### src/rtl/qm_pkg.sv
// qm_pkg
//   Shared definitions for the qm fetch front end.
//   - fetch_state_t : fetch FSM states (IDLE, RUN, MISS)
//   - QM_RESET_PC   : default first fetch address after reset
//   - QM_INSN_W     : instruction word width
//   - QM_INSN_BYTES : PC increment per fetched instruction
package qm_pkg;

  typedef enum logic [1:0] {
    IDLE = 2'd0,
    RUN  = 2'd1,
    MISS = 2'd2
  } fetch_state_t;

  localparam logic [31:0] QM_RESET_PC   = 32'hBFC0_0000;
  localparam int          QM_INSN_W     = 32;
  localparam logic [31:0] QM_INSN_BYTES = 32'd4;

endpackage

### src/rtl/qm_sync_fifo.sv
// qm_sync_fifo
//   Synchronous FIFO of DEPTH entries, WIDTH bits each, with a synchronous
//   flush. Pointers are log2(DEPTH) bits and wrap naturally (DEPTH is a
//   power of two); the occupancy is tracked in a separate level counter so
//   full and empty are unambiguous.
// Ports:
//   clk, rst      : clock, asynchronous active-high reset
//   flush         : empties the FIFO; overrides push and pop
//   push, wdata   : write request and data (ignored when full without pop)
//   pop           : advance the head (ignored when empty)
//   rdata         : head entry
//   level         : occupied entries
//   empty, full   : occupancy flags
module qm_sync_fifo #(
  parameter int WIDTH = 64,
  parameter int DEPTH = 4
) (
  input  logic                       clk,
  input  logic                       rst,
  input  logic                       flush,
  input  logic                       push,
  input  logic [WIDTH-1:0]           wdata,
  input  logic                       pop,
  output logic [WIDTH-1:0]           rdata,
  output logic [$clog2(DEPTH+1)-1:0] level,
  output logic                       empty,
  output logic                       full
);

  localparam int PTR_W = $clog2(DEPTH);
  localparam int LVL_W = $clog2(DEPTH + 1);

  logic [WIDTH-1:0] mem [DEPTH];
  logic [PTR_W-1:0] wr_ptr;
  logic [PTR_W-1:0] rd_ptr;
  logic             do_push;
  logic             do_pop;

  assign empty = (level == '0);
  assign full  = (level == LVL_W'(DEPTH));

  // A push into a full FIFO is only accepted when a pop frees the slot in
  // the same cycle; flush suppresses both operations.
  assign do_pop  = pop && !empty && !flush;
  assign do_push = push && !flush && (!full || do_pop);

  always_ff @(posedge clk or posedge rst) begin
    if (rst) begin
      wr_ptr <= '0;
      rd_ptr <= '0;
      level  <= '0;
    end else if (flush) begin
      wr_ptr <= '0;
      rd_ptr <= '0;
      level  <= '0;
    end else begin
      if (do_push) wr_ptr <= wr_ptr + PTR_W'(1);
      if (do_pop)  rd_ptr <= rd_ptr + PTR_W'(1);
      case ({do_push, do_pop})
        2'b10:   level <= level + LVL_W'(1);
        2'b01:   level <= level - LVL_W'(1);
        default: level <= level;
      endcase
    end
  end

  // Storage needs no reset: entries are only observed through rdata while
  // the level says they are valid.
  always_ff @(posedge clk) begin
    if (do_push) mem[wr_ptr] <= wdata;
  end

  assign rdata = mem[rd_ptr];

endmodule

### src/rtl/qm_fetch_queue.sv
// qm_fetch_queue
//   Fetch stage with a decoupling instruction queue. Generates the fetch PC,
//   drives the ICache request, holds the request across misses, redirects
//   and flushes on branch/jump/exception, and buffers up to DEPTH fetched
//   {PC, instruction} pairs in front of decode with valid/ready handshake.
// Ports:
//   sys_clk, reset          : clock, asynchronous active-high reset
//   icache_address/_enable  : fetch request (address is the PC at all times)
//   icache_hit/_should_stall/_data : ICache response
//   redirect_valid/_pc      : redirect request, highest priority
//   do_valid/do_ready       : decode handshake for the queue head
//   do_IR/do_PC/do_NextPC   : head instruction, its PC and PC+4 (0 when empty)
//   level                   : occupied queue entries
//   stall_cycles            : only with QM_FETCH_STATS_EN defined; saturating
//                             count of requested-but-not-completed cycles
module qm_fetch_queue
  import qm_pkg::*;
#(
  parameter int                ADDR_W   = 32,
  parameter int                DATA_W   = QM_INSN_W,
  parameter int                DEPTH    = 4,
  parameter logic [ADDR_W-1:0] RESET_PC = ADDR_W'(QM_RESET_PC)
) (
  input  logic                       sys_clk,
  input  logic                       reset,
  output logic [ADDR_W-1:0]          icache_address,
  output logic                       icache_enable,
  input  logic                       icache_hit,
  input  logic                       icache_should_stall,
  input  logic [DATA_W-1:0]          icache_data,
  input  logic                       redirect_valid,
  input  logic [ADDR_W-1:0]          redirect_pc,
  output logic                       do_valid,
  input  logic                       do_ready,
  output logic [DATA_W-1:0]          do_IR,
  output logic [ADDR_W-1:0]          do_PC,
  output logic [ADDR_W-1:0]          do_NextPC,
  output logic [$clog2(DEPTH+1)-1:0] level
`ifdef QM_FETCH_STATS_EN
  ,
  output logic [31:0]                stall_cycles
`endif
);

  localparam int ENTRY_W = ADDR_W + DATA_W;

  fetch_state_t         state;
  fetch_state_t         state_next;
  logic [ADDR_W-1:0]    pc;
  logic                 empty;
  logic                 full;
  logic                 pop_req;
  logic                 space;
  logic                 resp_ok;
  logic                 complete;
  logic                 push;
  logic                 pop;
  logic [ENTRY_W-1:0]   head;
  logic [ADDR_W-1:0]    head_pc;
  logic                 unused_redirect_bits;

  // Redirect targets are word aligned; the low bits are dropped.
  assign unused_redirect_bits = ^redirect_pc[1:0];

  assign do_valid = !empty;
  assign pop_req  = do_valid && do_ready;
  // A pop in this cycle frees a slot for the word being fetched, which is
  // the one combinational path from do_ready to icache_enable.
  assign space    = !full || pop_req;
  assign resp_ok  = icache_hit && !icache_should_stall;
  assign complete = icache_enable && resp_ok;
  assign push     = complete && !redirect_valid;
  assign pop      = pop_req && !redirect_valid;

  // State register.
  always_ff @(posedge sys_clk or posedge reset) begin
    if (reset) state <= IDLE;
    else       state <= state_next;
  end

  // Next state and request enable. MISS keeps the request up until the
  // cache answers; it can only be entered with a free slot, and pops during
  // the miss only add room, so no space check is needed there.
  always_comb begin
    state_next    = state;
    icache_enable = 1'b0;
    case (state)
      IDLE: begin
        state_next = RUN;
      end
      RUN: begin
        icache_enable = space;
        if (space && !resp_ok) state_next = MISS;
      end
      MISS: begin
        icache_enable = 1'b1;
        if (resp_ok) state_next = RUN;
      end
      default: begin
        state_next = IDLE;
      end
    endcase
    if (redirect_valid) state_next = RUN;
  end

  // Fetch PC: redirect wins, otherwise advance on each completed fetch.
  always_ff @(posedge sys_clk or posedge reset) begin
    if (reset)               pc <= RESET_PC;
    else if (redirect_valid) pc <= {redirect_pc[ADDR_W-1:2], 2'b00};
    else if (complete)       pc <= pc + ADDR_W'(QM_INSN_BYTES);
  end

  assign icache_address = pc;

  qm_sync_fifo #(
    .WIDTH (ENTRY_W),
    .DEPTH (DEPTH)
  ) u_queue (
    .clk   (sys_clk),
    .rst   (reset),
    .flush (redirect_valid),
    .push  (push),
    .wdata ({pc, icache_data}),
    .pop   (pop),
    .rdata (head),
    .level (level),
    .empty (empty),
    .full  (full)
  );

  // Head fields are forced to zero while empty so the outputs are clean
  // after reset without having to reset the storage array.
  assign head_pc   = head[ENTRY_W-1:DATA_W];
  assign do_IR     = do_valid ? head[DATA_W-1:0] : '0;
  assign do_PC     = do_valid ? head_pc : '0;
  assign do_NextPC = do_valid ? head_pc + ADDR_W'(QM_INSN_BYTES) : '0;

`ifdef QM_FETCH_STATS_EN
  // Saturating stall counter; survives redirects, cleared only by reset.
  always_ff @(posedge sys_clk or posedge reset) begin
    if (reset) begin
      stall_cycles <= '0;
    end else if (icache_enable && !complete && (stall_cycles != 32'hFFFF_FFFF)) begin
      stall_cycles <= stall_cycles + 32'd1;
    end
  end
`endif

endmodule

### config.mk
export PLATFORM = asap7
export DESIGN_NAME = qm_fetch_queue
export DESIGN_NICKNAME = d
export VERILOG_FILES = /design/src/rtl/qm_pkg.sv /design/src/rtl/qm_sync_fifo.sv /design/src/rtl/qm_fetch_queue.sv
export SDC_FILE = /design/constraint.sdc
export NUM_CORES = 1
export LEC_CHECK = 0
export ABC_CLOCK_PERIOD_IN_PS = 475
export BUFFER_PORTS_ARGS = -buffer_cell BUFx2_ASAP7_75t_R
export CORE_ASPECT_RATIO = 0.6
export CORE_MARGIN = 0.75
export CORE_UTILIZATION = 45
export CORNER = TC
export DETAILED_ROUTE_END_ITERATION = 16
export GPL_TIMING_DRIVEN = 0
export PLACE_DENSITY_LB_ADDON = 0.25
export RECOVER_POWER = 100
export SLEW_MARGIN = 5
export SYNTH_ARGS = -nofsm -noshare
export SYNTH_HDL_FRONTEND = slang
export SYNTH_SLANG_ARGS = --single-unit
### constraint.sdc
# times in ps, capacitances in fF
create_clock -name sys_clk -period 475 [get_ports sys_clk]
set_input_delay 23.75 -clock sys_clk [delete_from_list [all_inputs] [get_ports sys_clk]]
set_output_delay 23.75 -clock sys_clk [all_outputs]
set_load 5 [all_outputs]
### asap7_excerpts/config.mk
# From asap7/config.mk (excerpt)
# The design's config.mk overrides what is set with ?=.
export DONT_USE_CELLS          = *x1p*_ASAP7* *xp*_ASAP7*
export DONT_USE_CELLS          += SDF* ICG*
export IO_PLACER_H             ?= M4
export IO_PLACER_V             ?= M5
export PLACE_DENSITY ?= 0.60
export MIN_ROUTING_LAYER       ?= M2
export MIN_CLK_ROUTING_LAYER   ?= M4
export MAX_ROUTING_LAYER       ?= M7
### asap7_excerpts/tech.lef
# From asap7/lef/asap7_tech_1x_201209.lef (excerpt)
LAYER M1
  TYPE ROUTING ;
  DIRECTION VERTICAL ;
  PITCH 0.036 ;
  WIDTH 0.018 ;
END M1
LAYER M2
  TYPE ROUTING ;
  DIRECTION HORIZONTAL ;
  WIDTH 0.018 ;
  PITCH 0.045 0.036 ;
END M2
LAYER M3
  TYPE ROUTING ;
  DIRECTION VERTICAL ;
  PITCH 0.036 ;
  WIDTH 0.018 ;
END M3
LAYER M4
  TYPE ROUTING ;
  DIRECTION HORIZONTAL ;
  PITCH 0.048 ;
  WIDTH 0.024 ;
END M4
LAYER M5
  TYPE ROUTING ;
  DIRECTION VERTICAL ;
  PITCH 0.048 ;
  WIDTH 0.024 ;
END M5
LAYER M6
  TYPE ROUTING ;
  DIRECTION HORIZONTAL ;
  PITCH 0.064 ;
  WIDTH 0.032 ;
END M6
LAYER M7
  TYPE ROUTING ;
  DIRECTION VERTICAL ;
  PITCH 0.064 ;
  WIDTH 0.032 ;
  TYPE ROUTING ;
  DIRECTION VERTICAL ;
END M7
# From asap7/lef/asap7sc7p5t_28_R_1x_220121a.lef (excerpt)
SITE asap7sc7p5t
  CLASS CORE ;
  SIZE 0.054 BY 0.270 ;
END asap7sc7p5t
### asap7_excerpts/setRC.tcl
# From asap7/setRC.tcl (excerpt)
# kohm/um and fF/um, for estimates until the routed wires are extracted.
set_layer_rc -layer M2 -resistance 4.62311E-02 -capacitance 1.84542E-01
set_layer_rc -layer M3 -resistance 3.63251E-02 -capacitance 1.53955E-01
set_layer_rc -layer M4 -resistance 2.03083E-02 -capacitance 1.89434E-01
set_layer_rc -layer M5 -resistance 1.93005E-02 -capacitance 1.71593E-01
set_layer_rc -layer M6 -resistance 1.18619E-02 -capacitance 1.76146E-01
set_layer_rc -layer M7 -resistance 1.25311E-02 -capacitance 1.47030E-01
set_wire_rc -signal -resistance 3.23151E-02 -capacitance 1.73323E-01
set_wire_rc -clock -resistance 5.13971E-02 -capacitance 1.44549E-01
### asap7_excerpts/cells.lib
/* Excerpt of the cell library that the flow read, with its values unchanged. Cells: for some kinds
   of gate, the type with the most total area after synthesis of run 1. Some cells of the worst
   setup path after synthesis of run 1 are included. Delay tables are given for some arcs of that
   path. The other tables are samples, cut to their first index points. Units and nominal
   conditions, the same in each file, are given once. Other cells, attributes and tables are
   omitted. */
/* asap7/lib/NLDM/asap7sc7p5t_AO_RVT_TT_nldm_211120.lib.gz */
library (asap7sc7p5t_AO_RVT_TT_nldm_211120) {
  delay_model : table_lookup;
  capacitive_load_unit (1,ff);
  leakage_power_unit : "1pW";
  time_unit : "1ps";
  voltage_unit : "1V";
  input_threshold_pct_fall : 50;
  input_threshold_pct_rise : 50;
  nom_temperature : 25;
  nom_voltage : 0.7;
  output_threshold_pct_fall : 50;
  output_threshold_pct_rise : 50;
  slew_lower_threshold_pct_fall : 10;
  slew_lower_threshold_pct_rise : 10;
  slew_upper_threshold_pct_fall : 90;
  slew_upper_threshold_pct_rise : 90;
  operating_conditions (PVT_0P7V_25C) {
    process : 1;
    temperature : 25;
    voltage : 0.7;
  }
  cell (AO21x1_ASAP7_75t_R) {
    area : 0.08748;
    leakage_power () {
      value : 121.333;
    }
    pin (Y) {
      direction : output;
      function : "(A1 * A2) + (B)";
      max_capacitance : 46.08;
    }
    pin (A1) {
      direction : input;
      capacitance : 0.556025;
    }
    pin (A2) {
      direction : input;
      capacitance : 0.57002;
    }
    pin (B) {
      direction : input;
      capacitance : 0.570737;
    }
  }
}
/* asap7/lib/NLDM/asap7sc7p5t_INVBUF_RVT_TT_nldm_220122.lib.gz */
library (asap7sc7p5t_INVBUF_RVT_TT_nldm_211120) {
  lu_table_template (delay_template_7x7_x1) {
    variable_1 : input_net_transition;
    variable_2 : total_output_net_capacitance;
  }
  cell (BUFx2_ASAP7_75t_R) {
    area : 0.0729;
    pin (Y) {
      direction : output;
      function : "A";
      max_capacitance : 92.16;
      timing () {
        related_pin : "A";
        timing_sense : positive_unate;
        timing_type : combinational;
        cell_fall (delay_template_7x7_x1) {
          index_1 ("5, 10, 20, 40, 80, 160, 320");
          index_2 ("1.44, 2.88, 5.76, 11.52, 23.04, 46.08, 92.16");
          values ( \
            "18.469, 21.5177, 26.7805, 36.4587, 55.2937, 92.8053, 167.651", \
            "20.1543, 23.2247, 28.4881, 38.1668, 57.0363, 94.5265, 169.396", \
            "23.8343, 26.8191, 32.0155, 41.7962, 60.6564, 98.2173, 173.081", \
            "30.2713, 33.4216, 38.7057, 48.4234, 67.1997, 104.667, 179.54", \
            "39.1506, 42.5447, 48.1008, 57.9234, 76.8625, 114.324, 189.127", \
            "51.4428, 55.2048, 61.1634, 71.2342, 90.1515, 127.804, 202.553", \
            "67.8243, 72.1925, 78.8022, 89.4095, 108.375, 145.638, 220.33" \
          );
        }
      }
    }
    pin (A) {
      direction : input;
      capacitance : 0.534279;
    }
  }
}
/* asap7/lib/NLDM/asap7sc7p5t_OA_RVT_TT_nldm_211120.lib.gz */
library (asap7sc7p5t_OA_RVT_TT_nldm_211120) {
  lu_table_template (delay_template_7x7_x1) {
    variable_1 : input_net_transition;
    variable_2 : total_output_net_capacitance;
  }
  cell (OA211x2_ASAP7_75t_R) {
    area : 0.11664;
    pin (Y) {
      direction : output;
      function : "(A1 * B * C) + (A2 * B * C)";
      max_capacitance : 92.16;
      timing () {
        related_pin : "A2";
        timing_sense : positive_unate;
        timing_type : combinational;
        cell_rise (delay_template_7x7_x1) {
          index_1 ("5, 10, 20, 40, 80, 160, 320");
          index_2 ("1.44, 2.88, 5.76, 11.52, 23.04, 46.08, 92.16");
          values ( \
            "25.6202, 29.7488, 36.6536, 48.8495, 71.9812, 117.597, 208.579", \
            "26.9436, 31.0814, 37.9788, 50.1807, 73.312, 118.939, 209.918", \
            "29.9906, 34.1595, 41.0495, 53.2659, 76.3967, 122.02, 213", \
            "35.6082, 39.7212, 46.6285, 58.8418, 81.9002, 127.527, 218.516", \
            "43.3734, 47.622, 54.6366, 67.0652, 90.2958, 135.911, 226.918", \
            "53.8112, 58.2052, 65.3006, 77.6609, 101.165, 146.851, 237.911", \
            "66.3498, 71.3217, 78.7288, 91.3359, 114.407, 160.049, 251.19" \
          );
        }
      }
    }
    pin (A1) {
      direction : input;
      capacitance : 0.488092;
    }
    pin (A2) {
      direction : input;
      capacitance : 0.516908;
    }
    pin (B) {
      direction : input;
      capacitance : 0.393812;
    }
    pin (C) {
      direction : input;
      capacitance : 0.404454;
    }
  }
  cell (OA21x2_ASAP7_75t_R) {
    area : 0.10206;
    leakage_power () {
      value : 177.822;
    }
    pin (Y) {
      direction : output;
      function : "(A1 * B) + (A2 * B)";
      max_capacitance : 92.16;
    }
    pin (A1) {
      direction : input;
      capacitance : 0.554684;
    }
    pin (A2) {
      direction : input;
      capacitance : 0.584891;
    }
    pin (B) {
      direction : input;
      capacitance : 0.572654;
    }
  }
}
/* asap7/lib/NLDM/asap7sc7p5t_SEQ_RVT_TT_nldm_220123.lib */
library (asap7sc7p5t_SEQ_RVT_TT_nldm_220123) {
  lu_table_template (delay_template_7x7) {
    variable_1 : input_net_transition;
    variable_2 : total_output_net_capacitance;
  }
  power_lut_template (passive_power_template_7x1) {
    variable_1 : input_transition_time;
  }
  cell (DFFASRHQNx1_ASAP7_75t_R) {
    area : 0.37908;
    pin (QN) {
      direction : output;
      function : "IQN";
      max_capacitance : 46.08;
      timing () {
        related_pin : "CLK";
        timing_sense : non_unate;
        timing_type : rising_edge;
        cell_fall (delay_template_7x7) {
          index_1 ("5, 10, 20, 40, 80, 160, 320");
          index_2 ("0.72, 1.44, 2.88, 5.76, 11.52, 23.04, 46.08");
          values ( \
            "52.3163, 58.133, 67.2161, 80.6453, 102.26, 141.037, 216.121", \
            "54.0278, 59.8579, 68.9454, 82.3745, 103.994, 142.767, 217.848", \
            "57.3852, 63.2169, 72.3062, 85.7377, 107.359, 146.133, 221.215", \
            "63.0432, 68.8819, 77.9739, 91.4094, 113.046, 151.79, 226.828", \
            "71.2421, 77.1001, 86.1947, 99.6339, 121.274, 160.028, 235.072", \
            "82.509, 88.3227, 97.4044, 110.844, 132.466, 171.227, 246.26", \
            "97.6352, 103.419, 112.47, 125.896, 147.549, 186.348, 261.403" \
          );
        }
      }
    }
    pin (CLK) {
      direction : input;
      capacitance : 0.462899;
    }
    pin (D) {
      direction : input;
      capacitance : 0.561679;
    }
    pin (RESETN) {
      direction : input;
      capacitance : 0.73979;
    }
    pin (SETN) {
      direction : input;
      capacitance : 1.07945;
    }
    ff (IQN,IQNN) {
      clear : "!SETN";
      clocked_on : "CLK";
      next_state : "!D";
      preset : "!RESETN";
    }
  }
  cell (DFFHQNx1_ASAP7_75t_R) {
    area : 0.2916;
    leakage_power () {
      value : 229.737;
    }
    pin (QN) {
      direction : output;
      function : "IQN";
      max_capacitance : 46.08;
    }
    pin (CLK) {
      direction : input;
      capacitance : 0.474736;
      internal_power () {
        when : "(!D * !QN)";
        fall_power (passive_power_template_7x1) {
          index_1 ("5, 10");
          values ( \
            "0.573837, 0.570405" \
          );
        }
      }
    }
    pin (D) {
      direction : input;
      capacitance : 0.558822;
    }
    ff (IQN,IQNN) {
      clocked_on : "CLK";
      next_state : "!D";
    }
  }
}
==> Word level (Yosys, flattened, before mapping) <==
Memories as Yosys holds them, arrays and structs flattened.
Index checks and enable logic that the tools add are counted.
{ "totals": {"ff_bits": 41, "ram_bits": 256, "inputBits": 70, "output_inout_bits": 133, "mem_count": 1} }
{ "mem_list": {"columns": ["memory", "depth", "width", "read_ports", "rd_ports_with_merged_regs", "write_ports", "line_no", "rtl"], "rows": [
  ["u_queue.mem", 4, 64, 1, 0, 1, "qm_sync_fifo.sv:33", "logic [WIDTH-1:0] mem [DEPTH];"]
]} }
{ "op_classes": {"addsub": 6, "n_eq_ne": 7, "muxes": 18, "n_reduce_logical": 24} }
{ "op_table": {"columns": ["operator", "count"], "rows": [
  ["$mux 32", 5],
  ["$add 32x3->32 const B", 2],
  ["$mux 2", 7],
  ["$logic_and 1x1->1", 10],
  ["$ne 3x3->1 const B", 2],
  ["$pmux 2 s3", 1],
  ["$pmux 3 s2", 1],
  ["$reduce_bool 2->1", 3],
  ["$logic_not 1->1", 5],
  ["$add 2x1->2 const B", 2],
  ["$eq 2x1->1 const B", 2],
  ["$eq 2x2->1 const B", 2],
  ["$add 3x1->3 const B", 1],
  ["$eq 3x3->1 const B", 1],
  ["$logic_not 3->1", 1],
  ["$mux 3", 1],
  ["$reduce_bool 3->1", 1],
  ["$sub 3x1->3 const B", 1],
  ["$logic_not 2->1", 1],
  ["$logic_or 1x1->1", 2],
  ["$mux 1", 2],
  ["$pmux 1 s2", 1],
  ["$reduce_and 2->1", 1]
]} }

==> Depth between registers and ports, before layout <==
Gate-level depths: netlist of run 1.
{ "depth": {"word_depth": 12, "mapped_depth": 11} }

==> Modules after synthesis <==
From an unflattened synthesis of run 1, not the netlist that was laid out.
{ "unflattened": {"hier_cells": 1981, "hier_area_um2": 237.785} }
{ "modules_own_cells": {"columns": ["module", "instances", "cells_each", "area_each_um2", "seq_area_each_um2"], "rows": [
  ["qm_sync_fifo", 1, 1532, 184.524, 77.303],
  ["qm_fetch_queue", 1, 449, 53.261, 12.131]
]} }

==> Worst setup path before layout of run 1 <==
Ideal clock, no wire load.
{ "synth_path": {"kind": "register to output", "from": "register u_queue.rd_ptr[1]", "to": "output do_NextPC[27]", "arrival_ps": 379.8, "required_time_ps": 451.2, "path_slack_ps": 71.5, "stages_incl_launch_ff": 10, "cell_sequence": "DFFASRHQNx1 BUFx2 BUFx2 NAND2x1 OA211x2 OA222x2 AND4x1 AND3x1 AND3x1 OA211x2"} }
{ "synth_between": {"elab_chain_len": 3} }
{ "synth_rtl": {"columns": ["item", "line_no", "rtl"], "rows": [
  ["start, declared", "qm_sync_fifo.sv:35", "logic [PTR_W-1:0] rd_ptr;"],
  ["start signal, assigned", "qm_sync_fifo.sv:58", "if (do_pop) rd_ptr <= rd_ptr + PTR_W'(1);"],
  ["$mem_v2 4x64", null, null],
  ["$add 32x3->32", "qm_fetch_queue.sv:136", "assign do_NextPC = do_valid ? head_pc + ADDR_W'(QM_INSN_BYTES) : '0;"],
  ["$mux 32", "qm_fetch_queue.sv:136", null],
  ["end, declared", "qm_fetch_queue.sv:37", "output logic [ADDR_W-1:0] do_NextPC,"]
]} }
Every way passes these cells.

==> Final worst setup path of run 1 <==
{ "layout_path": {"from": "register u_queue.rd_ptr[1]", "to": "output do_NextPC[20]"} }
Same word-level chain as after synthesis.

==> The excerpt's cells in the synthesized netlist of run 1 <==
{ "synth_cell_usage": {"columns": ["cell", "count", "area_um2"], "rows": [
  ["DFFHQNx1", 248, 72.317],
  ["AO21x1", 193, 16.884],
  ["OA21x2", 162, 16.534],
  ["DFFASRHQNx1", 39, 14.784],
  ["OA211x2", 110, 12.830],
  ["BUFx2", 117, 8.529],
  ["other types (29)", 826, 69.503],
  ["total", 1695, 211.381]
]} }

==> Worst setup path after synthesis of run 1, arc by arc <==
Ideal clock, no wire load.
{ "synth_path_start": {"kind": "register to output", "launch_clock_arrival_ps": 0.0} }
{ "synth_arcs": {"columns": ["cell", "arc", "edges", "in_slew_ps", "fanout", "load_cap_fF", "arc_delay_ps"], "rows": [
  ["DFFASRHQNx1", "CLK to QN", "rise to fall", 0.0, 3, 2.12, 60.7],
  ["BUFx2", "A to Y", "fall to fall", 32.7, 10, 6.87, 38.1],
  ["BUFx2", "A to Y", "fall to fall", 27.6, 10, 9.76, 41.3],
  ["NAND2x1", "A to Y", "fall to rise", 36.9, 1, 0.39, 18.7],
  ["OA211x2", "B to Y", "rise to rise", 17.8, 2, 1.08, 29.0],
  ["OA222x2", "A1 to Y", "rise to rise", 12.9, 3, 1.56, 34.7],
  ["AND4x1", "C to Y", "rise to rise", 16.2, 5, 3.17, 43.7],
  ["AND3x1", "B to Y", "rise to rise", 35.5, 4, 3.11, 40.7],
  ["AND3x1", "C to Y", "rise to rise", 33.1, 2, 1.74, 33.1],
  ["OA211x2", "A2 to Y", "rise to rise", 22.0, 1, 5.00, 39.8]
]} }
{ "synth_path_end": {"arrival_ps": 379.8, "required_time_ps": 451.2, "path_slack_ps": 71.5} }

==> qor.txt, run 1 <==
Root Driver - BUFx8
Max-slew headroom - 55.6%
Sequential area share after synthesis - 41.2%
Leak - 247 nW
Status - complete, but fails checks
Starting DRT DRC Count - 353
Max_cap viols - 0
Reg-to-reg critical path startpoint - u_queue.level[1]$_DFFE_PP0P_
IR drop worst, VDD - 4.23 mV
Failing checks - negative setup slack
FP Rows - 61
Commonest non-fill, non-tap cells in the layout - BUFx2 (484), DFFHQNx1 (248), NAND2x1 (185), AO21x1 (183), INVx1 (170)
Hold path startpoint - icache_data[30]
CTS H-tree depth - 1
Area grow syn2layout - 23.1%
GR Overflow Total - 0
PwrDens - 9780 nW/um^2
Top-Level Pins - 203
Die Ht - 18.3 um
1st-pass router iterations - 4
Yosys cell types - 35
Count of final hold-check violations - 0
Sink Count - 287
Slowest CP cell - DFFASRHQNx1
Drt wl/cell - 2.47 um
Port bufs - 194
CP arrival - 482 ps
DIE AREA - 539 sq um
Placed cells - 2086
Worst-margin pin slew - 142 ps
CP endpoint kind - output port
Worst skew pair latency - 88 ps
Register share of total power - 41.8%
Antenna violation net count after detailed routing - 0
Post-layout util - 56.5%
Final worst path period share - 106%
Synth warnings - 1
Largest net degree at the start of global routing - 27
Max-slew violation count - 0
Worst stage delay on the critical path - 81 ps
Share of cells above drive strength 1 - 49.5%
M4 wire len - 707 um
Post-layout minimum cycle time - 505 ps
Post-Route WL - 5800 um
TritonCTS clock tree - built
Total number of vias - 17700
Most used DFF post-synth - DFFHQNx1
Layout Cells excl Fill - 2351
Critical path origin - u_queue.rd_ptr[1]$_DFFE_PP0P_
Worst Path Required - 451 ps
Cell mode on critical path - BUFx6f
Gate Count Post-Synth - 1695
Final weighted congestion of routability-driven global placement - 0.586
M3 wire len - 2510 um
Clock power share - 20.4%
Clock Skew - 10.1 ps
Die W - 29.5 um
Critical path fanouts, max - 5
Fraction of power spent switching nets - 32.1%
Synthesized flop and latch total - 287
Post-layout nets - 2259
Critical path type - register to output port
NetSw - 0.000819 W
Fraction of registers with async set/reset - 13.6%
Final worst slack - -30.4 ps
Initial Utilization - 45.9%
M2 Wirelength - 2430 um
First-pass GRT wire length - 8560 um
Worst hold path class - primary input to register
CP Cell Sequence - BUFx6f > BUFx12f > NAND2x1 > OA211x2 > OA222x2 > AND4x2 > BUFx6f > AND3x4 > AND3x1 > OA21x2 > BUFx6f
DRC Markers - 0
Max clock buf depth - 3
RSZ-0062 raised after global routing - true
Max Freq - 1.98 GHz
Count of final setup violators - 29
Most common cell after layout, fill and taps aside - BUFx2
Avg Inst Size Synth - 0.125 sq um
Fillers - 2454
Final HPWL DP - 4190 um
Core area - 461 sq um
Combinational cell fraction of total power - 37.8%
N_diodes - 0
Clk pin slew, worst setup/hold paths - 18 ps
Num CTS Buffers - 16
Internal power - 0.00173 W
Vias per cell - 7.54
Vias in the first global route - 15500
GRT Total Usage - 12.5%
Mapped Area - 211 sq um
CP Launch Type - register
==> layout make-up <==
| type | instances | area, sq um | share of cell area, % |
|---|---|---|---|
| clock buffers | 23 | 5.96 | 2.29 |
| clock inverters | 4 | 0.335 | 0.129 |
| inverters | 171 | 7.49 | 2.88 |
| repair buffers | 435 | 33.2 | 12.8 |
| plain buffers | 127 | 11.4 | 4.38 |
| tie cells | 45 | 1.97 | 0.756 |
| well taps | 153 | 4.46 | 1.71 |
| multi-input cells | 1106 | 108 | 41.6 |
| flip-flops and latches | 287 | 87.1 | 33.5 |
==> logic make-up after synthesis <==
kind of cell	share of synthesized area, %
other	0.0414
and+or+nand+nor	24.4
AOI/OAI and AO/OA	23.8
DFF	41.2
buffers and inverters	8.08
xor gates and xnor gates	2.44
==> power groups by stage <==
| stage | logic [W] | registers, W | clock network, W |
|---|---|---|---|
| 6_report | 0.000962 | 0.00106 | 0.000520 |
| 5_1_grt | 0.000999 | 0.00107 | 0.000542 |
| 4_1_cts | 0.000947 | 0.00107 | 0.000523 |
| 3_5_place_dp | 0.000856 | 0.00109 | 0 |
| 3_3_place_gp | 0.000850 | 0.00109 | 0 |
| 2_1_floorplan | 0.000707 | 0.00108 | 0 |
==> path summary, 6_finish.rpt <==
path	depth (start not counted)	endpoint	slack, ps
max in group asynchronous	6	icache_address[31]$_DFFE_PP1P_	373
setup / recovery	11	do_NextPC[20]	-30
hold / removal	4	u_queue.mem[0][30]$_DFFE_PP_	2
setup reg to reg	12	u_queue.mem[0][20]$_DFFE_PP_	3
min in group asynchronous	6	icache_address[21]$_DFFE_PP0P_	22
hold reg to reg	2	u_queue.mem[2][9]$_DFFE_PP_	65
==> metal layers <==
metal / vias up / share of wire (%) / GRT usage [%]
M7: - / 0 / 0
M6: 0 / 0 / 0
M5: 4 / 2.7 / 2.01
M4: 193 / 12 / 3.32
M3: 1372 / 43 / 22.7
M2: 9624 / 42 / 33.6
M1: 6529 / - / -
==> worst max-delay path, delay by kind of cell (launching register included) <==
family | cells | cell delay (ps)
flops | 1 | 81
simple gates | 4 | 115
buf+inv | 4 | 98
compound gates | 3 | 96
==> through the flow <==
| step | worst slack [ps] | total power [W] | hold slack (ps) | setup TNS, ps | cell area, sq um |
|---|---|---|---|---|---|
| CTS | -25.6 | 0.00254 | 0.665 | -331 | 259 |
| global route | -39.5 | 0.00261 | 0.226 | -1006 | 260 |
| floorplan | 71.5 | 0.00179 | 30.9 | 0 | 213 |
| global placement | 4.51 | 0.00194 | 47.5 | 0 | 232 |
| detailed placement | 6.66 | 0.00194 | 42.8 | 0 | 232 |
| finish | -30.4 | 0.00255 | 2.26 | -402 | 260 |
==> state kept, by name, indices dropped and copies added, names as in the netlist <==
register and cells:
u_queue.rd_ptr 2, icache_address 30, u_queue.wr_ptr 2, state 2, u_queue.level 3, u_queue.mem 248
==> cell usage after synthesis, drive strengths merged, types with 14 or more instances <==
library cell,number,area (sq um)
AO21,194,17.0
DFFASRHQN,39,14.8
OR2,27,2.36
OA211,110,12.8
INV,171,7.49
DFFHQN,248,72.3
OA21,162,16.5
NAND2,187,16.4
OR3,73,6.39
AND3,28,2.45
BUF,129,9.58
OR4,14,1.43
NOR2,98,8.63
AND2,134,11.7
XNOR2,27,4.36
==> repair_timing <==
item                       in CTS  in global routing
pin swaps                      14                  9
setup endpoints to repair      57                 82
resized for setup             114                 21
cloned                          3                  1
setup buffers                  21                  7
hold endpoints to repair      201                  0
hold buffers                  208                  0
(Power assumes the default switching activity.)
==> run 2, diff against run 1 <==
- ABC_AREA: default -> 1
==> qor.txt, run 2 <==
Commonest non-fill, non-tap cells in the layout - BUFx2 (449), NOR2x1 (364), AO21x1 (353), DFFHQNx1 (248), NAND2x1 (137)
Clk pin slew, worst setup/hold paths - 18 ps (about the same)
NetSw - 0.00163 W (+100%)
Sequential area share after synthesis - 39.1% (-2.1 points)
M4 Usage GRT - 3.04% (-0.28 points)
Max clock buf depth - 3 (unchanged)
Yosys cell types - 42 (+20%)
Min-Delay Endpoint - u_queue.rd_ptr[0]$_DFFE_PP0P_
N_diodes - 0 (unchanged)
Count leader, synth - NOR2x1
Antenna violation net count after detailed routing - 0 (unchanged)
Internal power - 0.00222 W (+29%)
Simple-Gate Fraction of Synth Area - 25.6% (+1.2 points)
Max Freq - 2.03 GHz (+2.8%)
Largest net degree at the start of global routing - 26 (-3.7%)
DRC Markers - 0 (unchanged)
Post-layout util - 55.8% (-0.67 points)
M3 Usage GRT - 23.7% (+1.0 points)
Area grow syn2layout - 22.3%
Sink Count - 287 (unchanged)
Share of cells above drive strength 1 - 34.5% (-15 points)
CP Cell Sequence - BUFx6f > INVx6 > BUFx12f > BUFx12f > NOR2x1 > OAI22x1 > NOR2x1 > NAND2x2 > NOR2x2 > NAND2x2 > OA21x2 > NOR2x2 > BUFx6f
Vias per cell - 7.45 (-1.1%)
Ranking of synthesized cells by area - DFFHQNx1 (32%), NOR2x1 (15%), AO21x1 (14%)
Max_cap viols - 0 (unchanged)
Register share of total power - 30.7% (-11 points)
Synthesized flop and latch total - 287 (unchanged)
Critical path type - register to output port
CTS H-tree depth - 1 (unchanged)
IR drop worst, VDD - 5.85 mV (+38%)
Final weighted congestion of routability-driven global placement - 0.572 (-2.3%)
GRT busiest layer - M2
Compound-Gate Fraction of Synth Area - 27.2% (+3.4 points)
DIE AREA - 566 sq um (+5.0%)
Root Driver - BUFx8
Max-slew headroom - 58.5% (+2.9 points)
Clock power share - 14.3% (-6.1 points)
Largest family of logic cells by synthesized area - compound AO/OA/AOI/OAI gates
Drt wl/cell - 2.50 um (+1.5%)
Top cells by count, synth - NOR2x1 (371), AO21x1 (354), DFFHQNx1 (248)
Worst-margin pin slew - 133 ps (-9.17 ps)
Mapped Area - 223 sq um (+5.3%)
Top-Level Pins - 203 (unchanged)
Starting DRT DRC Count - 298 (-16%)
Final worst slack - -16.7 ps (+13.7 ps)
Max-slew violation count - 0 (unchanged)
Final HPWL DP - 4400 um (+4.8%)
First-pass GRT wire length - 9070 um (+6.0%)
Final worst path period share - 104% (-2.9 points)
Total number of vias - 18100 (+2.0%)
Worst Path Required - 451 ps (about the same)
Core area - 488 sq um (+5.9%)
Post-synthesis xor/xnor area fraction - 0.792% (-1.6 points)
RSZ-0062 raised after global routing - true
Most used DFF post-synth - DFFHQNx1
Status - complete, but fails checks
Avg Inst Size Synth - 0.127 sq um (+1.9%)
Cell count of the worst reg-to-reg path - 9 (-3)
PwrDens - 14200 nW/um^2 (+45%)
Leak - 236 nW (-4.3%)
Post-layout minimum cycle time - 492 ps (-13.7 ps)
Fraction of registers with async set/reset - 13.6% (unchanged)
TritonCTS clock tree - built
CP arrival - 468 ps (-14 ps)
Worst hold path class - primary input to register
M2 Use GR - 33.6% (about the same)
Combinational cell fraction of total power - 55.0% (+17 points)
Area occupied by multi-input gates - 121 sq um (+11%)
Biggest register - u_queue.mem
Max FFs per register - 248 (unchanged)
Post-Route WL - 6080 um (+4.7%)
Count of final hold-check violations - 0 (unchanged)
Register area - 87.1 sq um (unchanged)
Port bufs - 193 (-0.52%)
Fillers - 2542 (+3.6%)
Num CTS Buffers - 17 (+1)
Reg2Reg Setup Slack - 55 ps (+52 ps)
CP Launch Type - register
Hold path startpoint - do_ready
Worst Hold Path Cells - 6 (+2)
Worst stage delay on the critical path - 61 ps (-20 ps)
Synth warnings - 1 (unchanged)
Reg-to-Reg End - u_queue.mem[1][28]$_DFFE_PP_
Fraction of power spent switching nets - 42.4% (+10 points)
Die Ht - 18.7 um (+2.4%)
1st-pass router iterations - 4 (unchanged)
GRT Total Usage - 12.7% (+0.20 points)
FP Rows - 63 (+3.3%)
Post-layout nets - 2327 (+3.0%)
GR Overflow Total - 0 (unchanged)
Failing checks - negative setup slack
Count of final setup violators - 20 (-31%)
Biggest area consumer among synthesized cells - DFFHQNx1
Most common cell after layout, fill and taps aside - BUFx2
Critical path fanouts, max - 10 (+5)
Gate Count Post-Synth - 1752 (+3.4%)
Vias in the first global route - 16500 (+6.7%)
Clock Skew - 10.7 ps (+0.667 ps)
Adder-Cell Fraction of Synth Area - 0% (unchanged)
Reg-to-reg critical path startpoint - u_queue.level[1]$_DFFE_PP0P_
Slowest CP cell - DFFASRHQNx1
CP endpoint kind - output port
Worst skew pair latency - 91 ps (+3 ps)
Initial Utilization - 45.7% (-0.23 points)
Die W - 30.2 um (+2.5%)
Min Hold Slack - 1.95 ps (-0.311 ps)
Share of the synthesized area in the top cell type - 32.5% (-1.7 points)
-- run 2: cell count changes after synthesis, moves of 25 or more --
cell / previous run / this run
INVx1: 170 / 87
NAND2x1: 187 / 149
OA211x2: 110 / 1
AOI21x1: 4 / 49
AND2x2: 134 / 35
OA21x2: 162 / 82
OAI21x1: 11 / 77
NOR2x1: 97 / 371
XNOR2x2: 25 / 0
OR3x1: 73 / 5
AO21x1: 193 / 354
BUFx2: 117 / 63
-- run 2: final cells by class --
class                      count  area share [%]
inverter                      93            1.61
buffer                       121            4.53
clock inverter                 6           0.386
tap                          158            1.69
clock buffer                  24            2.29
timing repair buffer         443            12.5
tie                           45           0.723
multi-input combinational   1249            44.3
sequential                   287            32.0
-- run 2: timing repair --
item | CTS | global route
endpoints found under the setup margin | 25 | 35
hold endpoints to repair | 193 | 0
setup buffers | 25 | 9
cloned | 2 | 0
hold buffers | 213 | 0
gates resized for setup | 53 | 25
pin swaps | 38 | 21
-- run 2: kinds of logic after synthesis --
logic type / after synthesis
flip-flops: 287
other: 2
buffers and inverters: 214
XOR/XNOR: 11
AO/OA/AOI/OAI: 609
AND/OR/NAND/NOR: 629
-- run 2: how the worst max path moves through the flow --
stage	from	depth (start not counted)	end
2_1_floorplan	u_queue.rd_ptr[1]$_DFFE_PP0P_	11	do_NextPC[18]
3_3_place_gp	u_queue.rd_ptr[1]$_DFFE_PP0P_	12	do_NextPC[22]
3_5_place_dp	u_queue.rd_ptr[1]$_DFFE_PP0P_	12	do_NextPC[22]
4_1_cts	u_queue.rd_ptr[0]$_DFFE_PP0P_	13	do_NextPC[21]
5_1_grt	u_queue.rd_ptr[0]$_DFFE_PP0P_	14	do_NextPC[27]
6_report	u_queue.rd_ptr[0]$_DFFE_PP0P_	13	do_NextPC[22]
-- run 2: through the flow --
step / total power (W) / instances / setup TNS (ps) / cell area (sq um) / setup slack, ps
2_1_floorplan: 0.00272 / 1795 / 0 / 225 / 120
3_3_place_gp: 0.00312 / 2146 / 0 / 243 / 47.6
3_5_place_dp: 0.00313 / 2147 / 0 / 244 / 46.2
4_1_cts: 0.00382 / 2417 / -108 / 271 / -13.9
5_1_grt: 0.00397 / 2426 / -575 / 272 / -28.8
6_report: 0.00385 / 2426 / -180 / 272 / -16.7
-- run 2: critical path, delay by kind of cell, from the launching register on --
kind | cells | cell delay, ps
AOI/OAI and AO/OA | 2 | 64
buffers and inverters | 5 | 104
DFF | 1 | 61
and+or+nand+nor | 6 | 136
-- run 2: per-layer routing --
| metal | share of wire, % | wire length [um] |
|---|---|---|
| M2 | 42 | 2530 |
| M3 | 43 | 2640 |
| M4 | 13 | 769 |
| M5 | 2.3 | 141 |
| M6 | 0.016 | 1 |
| M7 | 0 | 0 |
-- run 2: power by group through the flow --
stage	clock network, W	logic (W)	registers, W
floorplan	0	0.00153	0.00119
global placement	0	0.00191	0.00120
detailed placement	0	0.00192	0.00121
CTS	0.000554	0.00208	0.00118
global route	0.000572	0.00220	0.00119
finish	0.000550	0.00212	0.00118
==> run 3, diff against run 2 <==
- ABC_CLOCK_PERIOD_IN_PS: 475 -> 610
- clock period: 475 -> 610 ps (I/O delays scaled with it)
==> qor.txt, run 3 (synthesis gave the netlist of run 2 again) <==
Worst-margin pin slew - 140 ps (+6.97 ps)
Max FFs per register - 248 (unchanged)
Count of final hold-check violations - 0 (unchanged)
CTS H-tree depth - 1 (unchanged)
Count of final setup violators - 0 (-100%)
Slowest CP cell - DFFASRHQNx1
PwrDens - 10900 nW/um^2 (-23%)
First-pass GRT wire length - 8880 um (-2.1%)
Status - finished, final reports clean
Vias in the first global route - 16100 (-2.6%)
1st-pass router iterations - 4 (unchanged)
Final Power - 0.00288 W (-25%)
Min Hold Slack - 1.13 ps (-0.828 ps)
DIE AREA - 566 sq um (unchanged)
FP Rows - 63 (unchanged)
Core area - 488 sq um (unchanged)
Clk pin slew, worst setup/hold paths - 20 ps (+2 ps)
Post-layout nets - 2265 (-2.7%)
Post-layout minimum cycle time - 564 ps
RSZ-0062 raised after global routing - false
Antenna violation net count after detailed routing - 0 (unchanged)
CP arrival - 533 ps (+65 ps)
Post-Route WL - 5970 um (-1.7%)
M4 wire len - 694 um (-9.8%)
Worst hold path class - primary input to register
Top-Level Pins - 203 (unchanged)
Clock Skew - 10.1 ps (-0.660 ps)
Final worst path period share - 92.4%
Die Ht - 18.7 um (unchanged)
Root Driver - BUFx8
M2 Wirelength - 2550 um (+0.99%)
Worst path bufs/invs - 4 (-1)
Leak - 219 nW (-7.0%)
Placed cells - 2147 (unchanged)
Max-slew violation count - 0 (unchanged)
Max-slew headroom - 56.3% (-2.2 points)
Final HPWL DP - 4400 um (unchanged)
Sink Count - 287 (unchanged)
Max_cap viols - 0 (unchanged)
Worst Path Required - 580 ps (+128 ps)
Final weighted congestion of routability-driven global placement - 0.572 (unchanged)
N_diodes - 0 (unchanged)
Starting DRT DRC Count - 313 (+5.0%)
GRT Total Usage - 12.5% (-0.25 points)
CP endpoint kind - output port
Worst skew pair latency - 91 ps (about the same)
Total number of vias - 17600 (-2.4%)
Drt wl/cell - 2.53 um (+0.85%)
M3 wire len - 2580 um (-2.2%)
Vias per cell - 7.46 (+0.16%)
Final instance area - 263 sq um (-3.5%)
Biggest register - u_queue.mem
Share of cells above drive strength 1 - 31.1% (-3.3 points)
Critical path fanouts, max - 10 (unchanged)
Dpl cell area - 244 sq um (unchanged)
Initial Utilization - 45.7% (unchanged)
GR Overflow Total - 0 (unchanged)
Critical path type - register to output port
DRC Markers - 0 (unchanged)
Num CTS Buffers - 17 (unchanged)
IR drop worst, VDD - 4.54 mV (-22%)
Largest net degree at the start of global routing - 26 (unchanged)
Post-CTS resize count - 0 (-100%)
Most common cell after layout, fill and taps aside - BUFx2
TritonCTS clock tree - built
CP delay by family, top - simple AND/OR/NAND/NOR gates
Commonest non-fill, non-tap cells in the layout - BUFx2 (478), NOR2x1 (374), AO21x1 (354), DFFHQNx1 (248), NAND2x1 (151)
Layout Cells excl Fill - 2364 (-2.6%)
Max Freq - 1.77 GHz
CP Cell Sequence - BUFx12f > INVx8 > BUFx2 > OAI21x1 > OAI22x1 > NOR2x1 > AND2x2 > NAND2x1 > NOR2x1 > NAND2x1 > AND3x2 > BUFx2
Worst stage delay on the critical path - 68 ps (+7 ps)
Final TNS setup - 0 ps (+180 ps)
CP Launch Type - register
Area grow syn2layout - 18.0%
Max clock buf depth - 3 (unchanged)
Port bufs - 193 (unchanged)
Die W - 30.2 um (unchanged)
## run 3: cell count changes in the layout (fill, tap and decap cells not counted), sizes merged
| cell | before | now |
|---|---|---|
| BUF | 588 | 526 |
## run 3: where the power goes
part | internal [W] | switching, W | total [W]
sequential | 0.000804 | 0.000116 | 0.000920
clock | 0.000220 | 0.000209 | 0.000429
combinational | 0.000616 | 0.000910 | 0.00153
## run 3: worst paths after layout
check                                         startpoint                        endpoint  slack [ps]  depth (start not counted)
hold / removal                            icache_data[1]     u_queue.mem[0][1]$_DFFE_PP_           1                          4
max in group asynchronous                          reset  icache_address[31]$_DFFE_PP1P_         490                          6
min in group asynchronous                          reset            state[1]$_DFFE_PP0P_          26                          6
setup reg to reg            u_queue.level[1]$_DFFE_PP0P_    u_queue.mem[2][17]$_DFFE_PP_         152                         11
setup / recovery           u_queue.rd_ptr[1]$_DFFE_PP0P_                   do_NextPC[18]          46                         12
hold reg to reg              u_queue.mem[3][2]$_DFFE_PP_     u_queue.mem[3][2]$_DFFE_PP_          65                          2
## run 3: what timing repair did
action | CTS | global route
setup buffers | 0 | 0
hold buffers | 181 | 6
setup endpoints to repair | 0 | 0
endpoints found under the hold margin | 185 | 11
## run 3: metrics by stage
step	setup WS, ps	util (%)
final	46.4	53.8
after global routing	32.2	53.8
after CTS	77.0	54.1
after detailed placement	174	49.9
after global placement	176	49.9
after floorplan	248	-
## run 3: routing by layer
layer	vias up	track usage [%]	part of all wire (%)
M5	4	1.67	2.4
M2	9574	33.0	43
M4	183	3.00	12
M1	6606	-	-
M7	-	0	0
M3	1278	23.1	43
M6	0	0	0.017
## run 3: tightest hold or removal path: cells and delay by family
family / cells / cell delay (ps)
AOI/OAI and AO/OA: 1 / 22
buffers and inverters: 3 / 54
## run 3: area by class of cell
| class | count | area, sq um |
|---|---|---|
| clock buffer | 24 | 6.23 |
| tie | 45 | 1.97 |
| multi-input combinational | 1249 | 119 |
| clock inverter | 6 | 1.05 |
| timing repair buffer | 381 | 27.8 |
| fill | 2564 | 225 |
| sequential | 287 | 87.1 |
| tap | 158 | 4.61 |
| inverter | 93 | 4.24 |
| buffer | 121 | 10.7 |
